### config.mk
export PLATFORM = asap7
export DESIGN_NAME = demux_1x2_flat
export DESIGN_NICKNAME = d
export VERILOG_FILES = /design/src/rtl/demux_pkg.sv /design/src/rtl/demux_1x2_if.sv /design/src/rtl/demux_1x2_out_slot.sv /design/src/rtl/demux_1x2.sv /design/src/flat_wrapper.sv
export SDC_FILE = /design/constraint.sdc
export NUM_CORES = 1
export LEC_CHECK = 0
export BUFFER_PORTS_ARGS = -buffer_cell BUFx2_ASAP7_75t_R
export CAP_MARGIN = 10
export CORE_MARGIN = 1
export CORE_UTILIZATION = 35
export CORNER = BC
export DETAILED_ROUTE_END_ITERATION = 8
export GPL_ROUTABILITY_DRIVEN = 0
export REMOVE_ABC_BUFFERS = 1
export SYNTH_ARGS = -nofsm -noshare
export SYNTH_HDL_FRONTEND = slang
export SYNTH_SLANG_ARGS = --single-unit
### constraint.sdc
# times in ps, capacitances in fF
create_clock -name clk -period 220 [get_ports clk]
set_clock_uncertainty 5 [all_clocks]
set_input_delay 44 -clock clk [delete_from_list [all_inputs] [get_ports clk]]
set_output_delay 44 -clock clk [all_outputs]
set_load 1 [all_outputs]
### src/rtl/demux_pkg.sv
// Shared defaults and destination encoding for the 1-to-2 stream demultiplexer.
package demux_pkg;

    localparam int DEF_DATA_W = 32;
    localparam int DEF_CNT_W  = 16;

    typedef enum logic {
        PORT_A = 1'b0,
        PORT_B = 1'b1
    } port_e;

endpackage

### src/rtl/demux_1x2_if.sv
// Stream bundle of demux_1x2: one input stream, two output streams and the mode select.
// slave is the demultiplexer's view, master is the view of the surrounding producer/consumers.
interface demux_1x2_if
    import demux_pkg::*;
#(
    parameter int DATA_W = DEF_DATA_W
);

    logic [DATA_W-1:0] Din;
    logic              S;
    logic              in_valid;
    logic              in_ready;
    logic              alt_mode;

    logic [DATA_W-1:0] outA_data;
    logic              outA_valid;
    logic              outA_ready;

    logic [DATA_W-1:0] outB_data;
    logic              outB_valid;
    logic              outB_ready;

    modport slave (
        input  Din, S, in_valid, alt_mode, outA_ready, outB_ready,
        output in_ready, outA_data, outA_valid, outB_data, outB_valid
    );

    modport master (
        output Din, S, in_valid, alt_mode, outA_ready, outB_ready,
        input  in_ready, outA_data, outA_valid, outB_data, outB_valid
    );

endinterface

### src/rtl/demux_1x2_out_slot.sv
// One-entry registered output slot with valid/ready; data is kept after a drain.
module out_slot
    import demux_pkg::*;
#(
    parameter int DATA_W = DEF_DATA_W
) (
    input  logic              clk,
    input  logic              rst,
    input  logic              load,
    input  logic [DATA_W-1:0] din,
    input  logic              ready,
    output logic              valid,
    output logic [DATA_W-1:0] data
);

    // A load wins over a drain so that drain+load in one cycle keeps the slot full.
    always_ff @(posedge clk) begin
        if (rst) begin
            valid <= 1'b0;
            data  <= '0;
        end else if (load) begin
            valid <= 1'b1;
            data  <= din;
        end else if (ready) begin
            valid <= 1'b0;
        end
    end

endmodule

### src/rtl/demux_1x2.sv
// Stream demultiplexer: routes each accepted word to slot A or B by S or by ping-pong pointer.
// Optional saturating handshake counters cntA/cntB are built when DEMUX_STATS_EN is defined.
module demux_1x2
    import demux_pkg::*;
#(
    parameter int DATA_W = DEF_DATA_W
`ifdef DEMUX_STATS_EN
    , parameter int CNT_W = DEF_CNT_W
`endif
) (
    input  logic         clk,
    input  logic         rst,
    demux_1x2_if.slave   bus,
    output logic         ptr
`ifdef DEMUX_STATS_EN
    , output logic [CNT_W-1:0] cntA
    , output logic [CNT_W-1:0] cntB
`endif
);

    port_e             dest;
    logic              destFree;
    logic              inReady;
    logic              accept;
    logic              loadA;
    logic              loadB;
    logic              aValid;
    logic              bValid;
    logic [DATA_W-1:0] aData;
    logic [DATA_W-1:0] bData;

    assign dest = bus.alt_mode ? port_e'(ptr) : port_e'(bus.S);

    // Head-of-line: only the addressed slot decides whether the input may advance.
    always_comb begin
        destFree = 1'b0;
        if (dest == PORT_A) begin
            destFree = !aValid || bus.outA_ready;
        end else begin
            destFree = !bValid || bus.outB_ready;
        end
    end

    assign inReady      = !rst && destFree;
    assign bus.in_ready = inReady;
    assign accept       = bus.in_valid && inReady;
    assign loadA        = accept && (dest == PORT_A);
    assign loadB        = accept && (dest == PORT_B);

    out_slot #(.DATA_W(DATA_W)) slotA (
        .clk   (clk),
        .rst   (rst),
        .load  (loadA),
        .din   (bus.Din),
        .ready (bus.outA_ready),
        .valid (aValid),
        .data  (aData)
    );

    out_slot #(.DATA_W(DATA_W)) slotB (
        .clk   (clk),
        .rst   (rst),
        .load  (loadB),
        .din   (bus.Din),
        .ready (bus.outB_ready),
        .valid (bValid),
        .data  (bData)
    );

    assign bus.outA_valid = aValid;
    assign bus.outA_data  = aData;
    assign bus.outB_valid = bValid;
    assign bus.outB_data  = bData;

    // The pointer only advances on accepts made in alternate mode.
    always_ff @(posedge clk) begin
        if (rst) begin
            ptr <= 1'b0;
        end else if (accept && bus.alt_mode) begin
            ptr <= ~ptr;
        end
    end

`ifdef DEMUX_STATS_EN
    always_ff @(posedge clk) begin
        if (rst) begin
            cntA <= '0;
            cntB <= '0;
        end else begin
            if (aValid && bus.outA_ready && (cntA != '1)) begin
                cntA <= cntA + CNT_W'(1);
            end
            if (bValid && bus.outB_ready && (cntB != '1)) begin
                cntB <= cntB + CNT_W'(1);
            end
        end
    end
`endif

endmodule

### src/flat_wrapper.sv
// flat-port wrapper written by rule: the top's interface ports become plain ports
module demux_1x2_flat import demux_pkg::*;
#(
    parameter int DATA_W = DEF_DATA_W

)
  (clk, rst, ptr, bus_Din, bus_S, bus_in_valid, bus_alt_mode, bus_outA_ready, bus_outB_ready, bus_in_ready, bus_outA_data, bus_outA_valid, bus_outB_data, bus_outB_valid);
  demux_1x2_if #(.DATA_W(DATA_W)) bus_i ();
  input  logic clk;
  input  logic rst;
  output logic ptr;
  input wire logic [$bits(bus_i.Din)-1:0] bus_Din;
  input wire logic [$bits(bus_i.S)-1:0] bus_S;
  input wire logic [$bits(bus_i.in_valid)-1:0] bus_in_valid;
  input wire logic [$bits(bus_i.alt_mode)-1:0] bus_alt_mode;
  input wire logic [$bits(bus_i.outA_ready)-1:0] bus_outA_ready;
  input wire logic [$bits(bus_i.outB_ready)-1:0] bus_outB_ready;
  output wire logic [$bits(bus_i.in_ready)-1:0] bus_in_ready;
  output wire logic [$bits(bus_i.outA_data)-1:0] bus_outA_data;
  output wire logic [$bits(bus_i.outA_valid)-1:0] bus_outA_valid;
  output wire logic [$bits(bus_i.outB_data)-1:0] bus_outB_data;
  output wire logic [$bits(bus_i.outB_valid)-1:0] bus_outB_valid;
  assign bus_i.Din = bus_Din;
  assign bus_i.S = bus_S;
  assign bus_i.in_valid = bus_in_valid;
  assign bus_i.alt_mode = bus_alt_mode;
  assign bus_i.outA_ready = bus_outA_ready;
  assign bus_i.outB_ready = bus_outB_ready;
  assign bus_in_ready = bus_i.in_ready;
  assign bus_outA_data = bus_i.outA_data;
  assign bus_outA_valid = bus_i.outA_valid;
  assign bus_outB_data = bus_i.outB_data;
  assign bus_outB_valid = bus_i.outB_valid;
  demux_1x2 #(.DATA_W(DATA_W)) u_core (.clk(clk), .rst(rst), .bus(bus_i), .ptr(ptr));
endmodule
==> key figures, run 1 <==
Outcome
  – Status: completed

Floorplan
  – Core Box Area: 135 um^2
  – Num rows: 43
  – Initial Utilization: 35.4%
  – Die Footprint: 188 um^2
  – Chip height: 13.7 um
  – I/O pin cnt: 107
  – Die Wd: 13.7 um

Timing
  – Fmax: 4660 MHz
  – Worst slew margin relative to its limit: 64.8%
  – Final setup fails: 0
  – Fin. Hold Viols: 0
  – Slew Viols, Final: 0
  – Crit path time final: 214 ps
  – Slew @ Worst Pin: 113 ps
  – Fin crit share: 97.5%
  – WHS: 17.3 ps
  – Unrepaired setup endpoints after global routing: yes

Logic synthesis
  – Post-Synthesis Cells: 349
  – Sequential share of the synthesized area: 40.7%
  – Synth cell types: 18
  – Area contributors post-synth: DFFHQNx1, AOI221x1, AND3x1
  – Average size of a mapped cell: 0.137 um^2
  – Yosys top cell area share: 40.7%
  – FF+latch count, synth: 67
  – Cell Area, Synth: 48.0 um^2
  – Synth area leader: DFFHQNx1
  – Yosys warnings: 1

Pwr
  – Pwr dens: 18400 nW/um^2
  – Gate power share: 19.8%
  – Leakage power: 29.2 nW
  – Tot Pwr: 1.07 mW
  – Clock network power share: 30.3%
  – Switching power: 303 uW
  – Pint: 768 uW
  – Flop pwr share: 49.8%
  – Sw Share: 28.3%
  – Peak supply drop: 0.00455 V

Final layout
  – Layout Nets: 484
  – Fin cells: 535
  – Antenna Cells: 0
  – Share of layout cells above drive strength 1: 32.5%
  – Reg area: 19.5 um^2
  – Final Cell Area: 58.0 um^2
  – Area of the multi-input gates: 20.7 um^2
  – Layout fillers: 718
  – Commonest non-fill, non-tap cell in the layout: BUFx2
  – Most frequent cells in the layout: BUFx2, INVx1, DFFHQNx1, AND3x1, AOI221x1
  – Area growth from synthesis to final layout: 21.0%

Routing
  – M3 routed WL: 470 um
  – Initial drt markers: 54
  – Final WL: 1.06 mm
  – Wl on M2: 454 um
  – Final ANT Viol Nets: 0
  – DR pass1 iterations: 3
  – M4 wire len: 80 um
  – DR vias: 3488
  – Via/cell ratio: 6.52
  – # DRC: 0
  – Drt wl/cell: 1.98 um

Worst hold path
  – Hold Path Sink: u_core.ptr$_SDFFE_PP0P_
  – Hold Crit Class: input port to flop
  – Hold Crit Start: rst
  – Hold path depth: 3

Setup path
  – Crit path DAT: 165 ps
  – Worst setup SP type: flop
  – Crit path max-delay family: flip-flops
  – Crit-path max FO: 5
  – Worst R2R Path Depth: 6
  – Reg2Reg Setup Slack: 50 ps
  – Crit path max-delay cell type: DFFHQNx1
  – WS Path Type: flop to output port
  – CP peak stage delay: 43 ps
  – End of the worst register-to-register path: u_core.slotB.data[25]$_SDFFE_PP0P_
  – FF-to-FF Start: u_core.slotB.valid$_SDFFE_PP0P_
  – CP endpoint kind: output port
  – Critical Path RT: 171 ps
  – Worst Path Buf+Inv: 2
  – Sequence of cells on the critical path: INVx2 > NAND2x2 > AO21x1 > OA211x2 > BUFx3

CTS
  – Worst-case clock buffer depth: 2
  – CTS root buf: BUFx4
  – Clock transition at path regs: 16 ps
  – Clock Latency Late Sink: 45 ps
  – H-Tree Depth: 3
  – CTS tree: built
  – Num CTS Buffers: 9
  – Sinks on Clock Net: 67

Global route
  – Largest net degree at the start of global routing: 35
  – Global-route usage over all layers: 6.91%
  – Total global routing overflow: 0
  – Number of global-route vias before repair: 3446
  – First-pass GRT wire length: 1.66 mm

Placement
  – Post-Place Cells: 517
  – I/O Buffers: 106
  – Post-DP HPWL: 710 um
  – Placed cell areas: 56.1 um^2

Flow run
  – Total of max-cap violations: 0
## routing by layer
| metal | part of all wire (%) | vias up | GRT usage (%) |
|---|---|---|---|
| M7 | 0 | - | 0 |
| M6 | 0 | 0 | 0 |
| M5 | 5.0 | 0 | 3.24 |
| M4 | 7.6 | 69 | 2.25 |
| M3 | 44 | 219 | 12.4 |
| M2 | 43 | 1829 | 16.1 |
| M1 | - | 1371 | - |
## worst register-to-register path, stage delays in order (launching register included)
cell,delay (ps)
DFFHQNx1,40
OR2x2,21
BUFx3,16
NAND2x1,6
AO21x1,18
BUFx6f,24
AOI221x1,28
## per-stage QoR
stage / worst slack (ps) / util (%) / TNS [ps]
2_1_floorplan: -26.6 / - / -752
3_3_place_gp: 33.0 / 41.5 / 0
3_5_place_dp: 31.4 / 41.5 / 0
4_1_cts: -4.41 / 42.7 / -4.41
5_1_grt: -1.58 / 42.9 / -1.58
6_report: 5.57 / 42.9 / 0
## cell families after synthesis
kind of cell           share of synthesized area, %
buffers and inverters                          16.0
AOI/OAI and AO/OA                              28.8
DFF                                            40.7
and+or+nand+nor                                14.5
## layout make-up
class	instances	share of cell area (%)
Inverter	101	7.64
Clock inverter	1	0.126
Sequential cell	67	33.7
Tap cell	86	4.32
Multi-Input combinational cell	146	35.8
Timing Repair Buffer	120	15.9
Clock buffer	14	2.64
## cells in the mapped netlist
cell and instances:
NAND2x2 2, BUFx6f 9, AND3x1 65, NAND2x1 2
OA21x2 1, OA211x2 1, AND2x4 1, AOI221x1 64
AO21x1 2, DFFHQNx1 67, BUFx2 24, INVx2 1
OR2x2 2, INVx1 100, AOI21x1 3, NAND3x2 1
BUFx3 2, AND2x2 2
## how the worst max path moves through the flow
stage / from / endpoint / cells after the start
finish: u_core.ptr$_SDFFE_PP0P_ / bus_in_ready / 5
global route: u_core.slotB.valid$_SDFFE_PP0P_ / bus_in_ready / 4
CTS: u_core.ptr$_SDFFE_PP0P_ / bus_in_ready / 5
detailed placement: bus_alt_mode / bus_in_ready / 6
global placement: bus_alt_mode / bus_in_ready / 6
floorplan: u_core.ptr$_SDFFE_PP0P_ / bus_in_ready / 4
## registers in the layout, summed over array words and instances (netlist names)
register and cells:
u_core.slotB.data 32, u_core.ptr 1, u_core.slotA.data 32, u_core.slotB.valid 1, u_core.slotA.valid 1
## timing repair
item | in CTS | in global routing
pin swaps | 2 | 2
setup buffers | 0 | 3
hold buffers | 0 | 0
gates resized for setup | 1 | 0
endpoints found under the setup margin | 1 | 1
## power groups by stage
| stage | Combinational (mW) | Sequential (mW) | Clock [mW] |
|---|---|---|---|
| 2_1_floorplan | 0.117 | 0.545 | 0 |
| 3_3_place_gp | 0.210 | 0.549 | 0 |
| 4_1_cts | 0.212 | 0.534 | 0.328 |
| 6_report | 0.212 | 0.534 | 0.325 |
| 3_5_place_dp | 0.212 | 0.549 | 0 |
| 5_1_grt | 0.224 | 0.536 | 0.340 |
Power figures use the tool's default switching activity.
==> inputs of run 2 (changes only) <==
==> constraint.sdc (replaced) <==
# times in ps, capacitances in fF
create_clock -name clk -period 220 [get_ports clk]
set_clock_uncertainty 5 [all_clocks]
set_input_delay 0 -clock clk [delete_from_list [all_inputs] [get_ports clk]]
set_output_delay 0 -clock clk [all_outputs]
set_load 1 [all_outputs]
==> key figures, run 2 (same netlist as run 1, synthesis figures left out) <==
CTS
  – CTS tree: built (unchanged)
  – Clock transition at path regs: 17 ps (was 16 ps)
  – Worst-case clock buffer depth: 2 (unchanged)
  – Post_cts resized: 0 (was 1)
  – H-Tree Depth: 3 (unchanged)
  – Sinks on Clock Net: 67 (unchanged)
  – Num CTS Buffers: 9 (unchanged)
  – CTS root buf: BUFx4 (unchanged)
  – Clock Latency Late Sink: 46 ps (was 45 ps)

Floorplan
  – Initial Utilization: 35.4% (unchanged)
  – Num rows: 43 (unchanged)
  – I/O pin cnt: 107 (unchanged)
  – Die Wd: 13.7 um (unchanged)
  – Chip height: 13.7 um (unchanged)
  – Die Footprint: 188 um^2 (unchanged)
  – Core Box Area: 135 um^2 (unchanged)

Setup path
  – Crit path DAT: 203 ps (was 165 ps)
  – CP peak stage delay: 47 ps (was 43 ps)
  – Crit-path max FO: 11 (was 5)
  – Critical Path RT: 215 ps (was 171 ps)
  – Worst setup SP type: flop (unchanged)
  – Crit path max-delay cell type: DFFHQNx1 (unchanged)
  – WS Path Type: flop to output port (unchanged)
  – Sequence of cells on the critical path: INVx2 > NAND2x2 > NAND2x1 > BUFx3 > OA211x2 > BUFx2 (was INVx2 > NAND2x2 > AO21x1 > OA211x2 > BUFx3)
  – CP endpoint kind: output port (unchanged)

Routing
  – Wl on M2: 456 um (was 454 um)
  – Via/cell ratio: 6.26 (was 6.52)
  – DR vias: 3862 (was 3488)
  – M4 wire len: 108 um (was 80 um)
  – M3 routed WL: 539 um (was 470 um)
  – Initial drt markers: 79 (was 54)
  – Max Used Layer: M5 (unchanged)
  – # DRC: 0 (unchanged)
  – Drt wl/cell: 1.88 um (was 1.98 um)
  – Final ANT Viol Nets: 0 (unchanged)
  – Final WL: 1.16 mm (was 1.06 mm)
  – DR pass1 iterations: 3 (unchanged)

Placement
  – Post-DP HPWL: 748 um (was 710 um)
  – Pre-CTS setup slack: 50.2 ps (was 31.4 ps)
  – I/O Buffers: 106 (unchanged)
  – Placed cell areas: 56.6 um^2 (was 56.1 um^2)
  – Post-Place Cells: 521 (was 517)

Timing
  – Unrepaired setup endpoints after global routing: no (was yes)
  – Slew Viols, Final: 0 (unchanged)
  – WHS: 4.10 ps (was 17.3 ps)
  – Slew @ Worst Pin: 91.8 ps (was 113 ps)
  – Fmax: 4800 MHz (was 4660 MHz)
  – Setup TNS: 0 ps (unchanged)
  – Worst slew margin relative to its limit: 71.3% (was 64.8%)
  – Worst setup margin: 11.8 ps (was 5.57 ps)
  – Fin crit share: 94.7% (was 97.5%)
  – Final setup fails: 0 (unchanged)
  – Fin. Hold Viols: 0 (unchanged)
  – Crit path time final: 208 ps (was 214 ps)

Pwr
  – Flop pwr share: 45.5% (was 49.8%)
  – Clock network power share: 33.4% (was 30.3%)
  – Leakage power: 33.1 nW (was 29.2 nW)
  – Pint: 850 uW (was 768 uW)
  – Gate power share: 21.1% (was 19.8%)
  – Pwr dens: 18200 nW/um^2 (was 18400 nW/um^2)
  – Sw Share: 27.5% (was 28.3%)
  – Switching power: 323 uW (was 303 uW)
  – Peak supply drop: 0.00485 V (was 0.00455 V)
  – Tot Pwr: 1.17 mW (was 1.07 mW)

Final layout
  – Area growth from synthesis to final layout: 34.5% (was 21.0%)
  – Reg area: 19.5 um^2 (unchanged)
  – Share of layout cells above drive strength 1: 42.9% (was 32.5%)
  – Final Cell Area: 64.5 um^2 (was 58.0 um^2)
  – Most frequent cells in the layout: BUFx2, INVx1, DFFHQNx1, AND3x1, AOI221x1 (unchanged)
  – Antenna Cells: 0 (unchanged)
  – Layout fillers: 749 (was 718)
  – Layout Nets: 565 (was 484)
  – Area of the multi-input gates: 20.7 um^2 (unchanged)
  – Fin cells: 617 (was 535)
  – Fin util: 47.6% (was 42.9%)
  – Commonest non-fill, non-tap cell in the layout: BUFx2 (unchanged)
  – Biggest regs: u_core.slotA.data: 32 flops, u_core.slotB.data: 32 flops (unchanged)

Global route
  – Number of global-route vias before repair: 3829 (was 3446)
  – Largest net degree at the start of global routing: 48 (was 35)
  – Total global routing overflow: 0 (unchanged)
  – Global-route usage over all layers: 7.71% (was 6.91%)
  – First-pass GRT wire length: 1.86 mm (was 1.66 mm)

Worst hold path
  – Hold Crit Class: input port to flop (unchanged)

Flow run
  – Total of max-cap violations: 0 (unchanged)

Outcome
  – Status: completed (unchanged)
==> run 2: critical path, delay by kind of cell (launching register included) <==
kind	cells	cell delay [ps]
buffers and inverters	3	51
DFF	1	47
and+or+nand+nor	2	29
AOI/OAI and AO/OA	1	27
==> run 2: layout make-up <==
| cell class | count | area share (%) |
|---|---|---|
| clock inverters | 2 | 0.226 |
| inverters | 101 | 6.87 |
| repair buffers | 201 | 23.6 |
| clock buffers | 14 | 2.94 |
| multi-input cells | 146 | 32.2 |
| flip-flops and latches | 67 | 30.3 |
| well taps | 86 | 3.89 |
==> run 2: layer usage <==
metal | vias to the layer above | global-route usage (%)
M4 | 67 | 3.41
M3 | 210 | 14.3
M2 | 2052 | 16.7
M5 | 0 | 3.43
M6 | 0 | 0
M1 | 1533 | -
M7 | - | 0
==> run 2: worst paths after layout <==
| kind | start | depth (start not counted) | endpoint | slack (ps) |
|---|---|---|---|---|
| min reg2reg | u_core.slotB.data[21]$_SDFFE_PP0P_ | 1 | u_core.slotB.data[21]$_SDFFE_PP0P_ | 38 |
| min | bus_Din[8] | 6 | u_core.slotB.data[8]$_SDFFE_PP0P_ | 4 |
| max | u_core.ptr$_SDFFE_PP0P_ | 6 | bus_in_ready | 12 |
| max reg2reg | u_core.ptr$_SDFFE_PP0P_ | 6 | u_core.slotB.data[4]$_SDFFE_PP0P_ | 39 |
==> run 2: repair_timing <==
action / in CTS / in global routing
endpoints found under the hold margin: 66 / 0
setup buffers: 0 / 0
hold buffers: 80 / 0
==> run 2: power by group through the flow <==
stage          Sequential, mW  Combinational, mW  Clock [mW]
3_5_place_dp            0.549              0.217           0
3_3_place_gp            0.550              0.215           0
6_report                0.534              0.247       0.392
2_1_floorplan           0.545              0.117           0
5_1_grt                 0.536              0.261       0.414
4_1_cts                 0.534              0.250       0.397
==> inputs of run 3 (changes only) <==
Settings changed: ABC_AREA from default to 1.
==> key figures, run 3 <==
Routing
  – DR pass1 iterations: 3 (unchanged)
  – Initial drt markers: 43 (was 79)
  – Final WL: 1.08 mm (was 1.16 mm)
  – Drt wl/cell: 1.49 um (was 1.88 um)
  – # DRC: 0 (unchanged)
  – Final ANT Viol Nets: 0 (unchanged)
  – DR vias: 4001 (was 3862)
  – Via/cell ratio: 5.53 (was 6.26)

Pwr
  – Pwr dens: 15700 nW/um^2 (was 18200 nW/um^2)
  – Leakage power: 43.5 nW (was 33.1 nW)
  – Peak supply drop: 0.00462 V (was 0.00485 V)

Logic synthesis
  – Asr flop ratio synth: 0% (unchanged)
  – Average size of a mapped cell: 0.128 um^2 (was 0.137 um^2)
  – Commonest cells post-synth: INVx1, DFFHQNx1, AOI21x1 (was INVx1, DFFHQNx1, AND3x1)
  – Most numerous cell in the Yosys netlist: INVx1 (unchanged)
  – Area contributors post-synth: DFFHQNx1, AOI21x1, NAND3x1 (was DFFHQNx1, AOI221x1, AND3x1)
  – Top FF cell, synth: DFFHQNx1 (unchanged)
  – FF+latch count, synth: 67 (unchanged)
  – Post-Synthesis Cells: 378 (was 349)
  – Synth cell types: 18 (unchanged)
  – Synth area leader: DFFHQNx1 (unchanged)
  – Yosys top cell area share: 40.3% (was 40.7%)
  – Sequential share of the synthesized area: 40.3% (was 40.7%)
  – Cell Area, Synth: 48.5 um^2 (was 48.0 um^2)
  – Yosys warnings: 1 (unchanged)

Global route
  – Global-route usage over all layers: 7.13% (was 7.71%)
  – Total global routing overflow: 0 (unchanged)
  – Number of global-route vias before repair: 3919 (was 3829)
  – First-pass GRT wire length: 1.75 mm (was 1.86 mm)
  – Largest net degree at the start of global routing: 49 (was 48)

Setup path
  – Sequence of cells on the critical path: AND2x4 > NOR2x2 > AOI21x1 > NAND3x2 > BUFx3 > NOR2x1 > OAI21x1 > BUFx2 > INVx1 > BUFx2 (was INVx2 > NAND2x2 > NAND2x1 > BUFx3 > OA211x2 > BUFx2)
  – CP endpoint kind: flop (was output port)
  – Worst setup SP type: flop (unchanged)
  – Crit path max-delay family: simple AND/OR/NAND/NOR gates (was buffers and inverters)
  – CP peak stage delay: 41 ps (was 47 ps)
  – Worst Path Buf+Inv: 4 (was 3)
  – Crit path max-delay cell type: DFFHQNx1 (unchanged)
  – WS Path Type: flop to flop (was flop to output port)
  – Crit path DAT: 248 ps (was 203 ps)
  – Cell mode on critical path: BUFx2
  – Critical Path RT: 260 ps (was 215 ps)
  – Crit-path max FO: 17 (was 11)

Floorplan
  – Chip height: 13.8 um (was 13.7 um)
  – Num rows: 43 (unchanged)
  – Die Wd: 13.8 um (was 13.7 um)
  – Initial Utilization: 35.6% (was 35.4%)
  – Die Footprint: 190 um^2 (was 188 um^2)
  – I/O pin cnt: 107 (unchanged)
  – Core Box Area: 136 um^2 (was 135 um^2)

CTS
  – Clock Latency Late Sink: 46 ps (about the same)
  – H-Tree Depth: 3 (unchanged)
  – Num CTS Buffers: 9 (unchanged)
  – Clock transition at path regs: 16 ps (was 17 ps)
  – Worst-case clock buffer depth: 2 (unchanged)
  – Post_cts resized: 0 (unchanged)
  – CTS tree: built (unchanged)
  – CTS root buf: BUFx4 (unchanged)
  – Sinks on Clock Net: 67 (unchanged)

Final layout
  – Antenna Cells: 0 (unchanged)
  – Share of layout cells above drive strength 1: 50.9% (was 42.9%)
  – Layout Nets: 671 (was 565)
  – Final Cell Area: 70.7 um^2 (was 64.5 um^2)
  – Biggest regs: u_core.slotA.data: 32 flops, u_core.slotB.data: 32 flops (unchanged)
  – Most frequent cells in the layout: BUFx2, INVx1, DFFHQNx1, AOI21x1, OAI21x1 (was BUFx2, INVx1, DFFHQNx1, AND3x1, AOI221x1)
  – Area growth from synthesis to final layout: 45.9% (was 34.5%)
  – Commonest non-fill, non-tap cell in the layout: BUFx2 (unchanged)

Placement
  – Post-DP HPWL: 738 um (was 748 um)
  – Placed cell areas: 57.9 um^2 (was 56.6 um^2)
  – I/O Buffers: 106 (unchanged)

Timing
  – Setup TNS: 0 ps (unchanged)
  – Fin. Hold Viols: 0 (unchanged)
  – Slew @ Worst Pin: 179 ps (was 91.8 ps)
  – Final setup fails: 0 (unchanged)
  – Fin crit share: 94.4% (was 94.7%)
  – Worst slew margin relative to its limit: 44.1% (was 71.3%)
  – Crit path time final: 208 ps (about the same)
  – Fmax: 4810 MHz (was 4800 MHz)
  – Unrepaired setup endpoints after global routing: no (unchanged)
  – Slew Viols, Final: 0 (unchanged)

Flow run
  – Total of max-cap violations: 0 (unchanged)

Outcome
  – Status: completed (unchanged)

Worst hold path
  – Hold Crit Class: input port to flop (unchanged)
run 3: cells by family (layout without fill, tap and decap cells):
group / count (synthesis) / in the layout / synth area share, %
DFF: 67 / 67 / 40.3
buffers and inverters: 131 / 390 / 13.8
AOI/OAI and AO/OA: 134 / 134 / 31.3
and+or+nand+nor: 46 / 46 / 14.6
run 3: where the power goes:
group / internal [mW] / switching, mW
Sequential: 0.489 / 0.00636
Clock: 0.197 / 0.164
Combinational: 0.119 / 0.135
run 3: final timing paths:
path                            slack [ps]  cells after the start                                  to                              start
worst min-delay path                     8                      5  u_core.slotA.data[28]$_SDFFE_PP0P_                       bus_in_valid
worst max register to register          12                     10     u_core.slotA.valid$_SDFFE_PP0P_            u_core.ptr$_SDFFE_PP0P_
worst max-delay path                    12                     10     u_core.slotA.valid$_SDFFE_PP0P_            u_core.ptr$_SDFFE_PP0P_
worst min register to register          38                      3   u_core.slotA.data[9]$_SDFFE_PP0P_  u_core.slotA.data[9]$_SDFFE_PP0P_
run 3: per-stage QoR:
| step | total power, mW | hold slack [ps] | worst slack [ps] | utilization (%) | std cells |
|---|---|---|---|---|---|
| after global routing | 1.14 | 6.32 | 6.43 | 52.0 | 723 |
| after detailed placement | 0.713 | 16.8 | 24.1 | 42.5 | 556 |
| after CTS | 1.10 | -26.8 | 2.46 | 50.0 | 687 |
| after global placement | 0.712 | 16.5 | 25.6 | 42.5 | 556 |
| final | 1.11 | 7.61 | 12.2 | 52.0 | 723 |
| after floorplan | 0.632 | -10.3 | -146 | - | 352 |
run 3: worst min-delay path, delay by kind of cell:
| kind | cells | cell delay (ps) |
|---|---|---|
| buf+inv | 2 | 41 |
| compound gates | 2 | 21 |
| simple gates | 1 | 8 |
run 3: area by class of cell:
type / count / area [um^2]
inverters: 105 / 4.59
repair buffers: 269 / 20.0
multi-input cells: 180 / 22.3
fillers: 728 / 65.3
flip-flops and latches: 67 / 19.5
clock buffers: 16 / 1.84
well taps: 86 / 2.51
run 3: what timing repair did:
| item | CTS | global route |
|---|---|---|
| hold endpoints to repair | 67 | 42 |
| setup buffers | 0 | 2 |
| setup endpoints to repair | 0 | 5 |
| hold buffers | 115 | 34 |
run 3: metal layers:
layer / wire length, um / vias to the layer above / track usage [%] / part of all wire [%]
M7: 0 / - / 0 / 0
M4: 94 / 65 / 3.40 / 8.7
M3: 511 / 174 / 13.6 / 47
M1: - / 1683 / - / -
M2: 422 / 2079 / 14.9 / 39
M5: 51 / 0 / 3.13 / 4.7
M6: 0 / 0 / 0 / 0
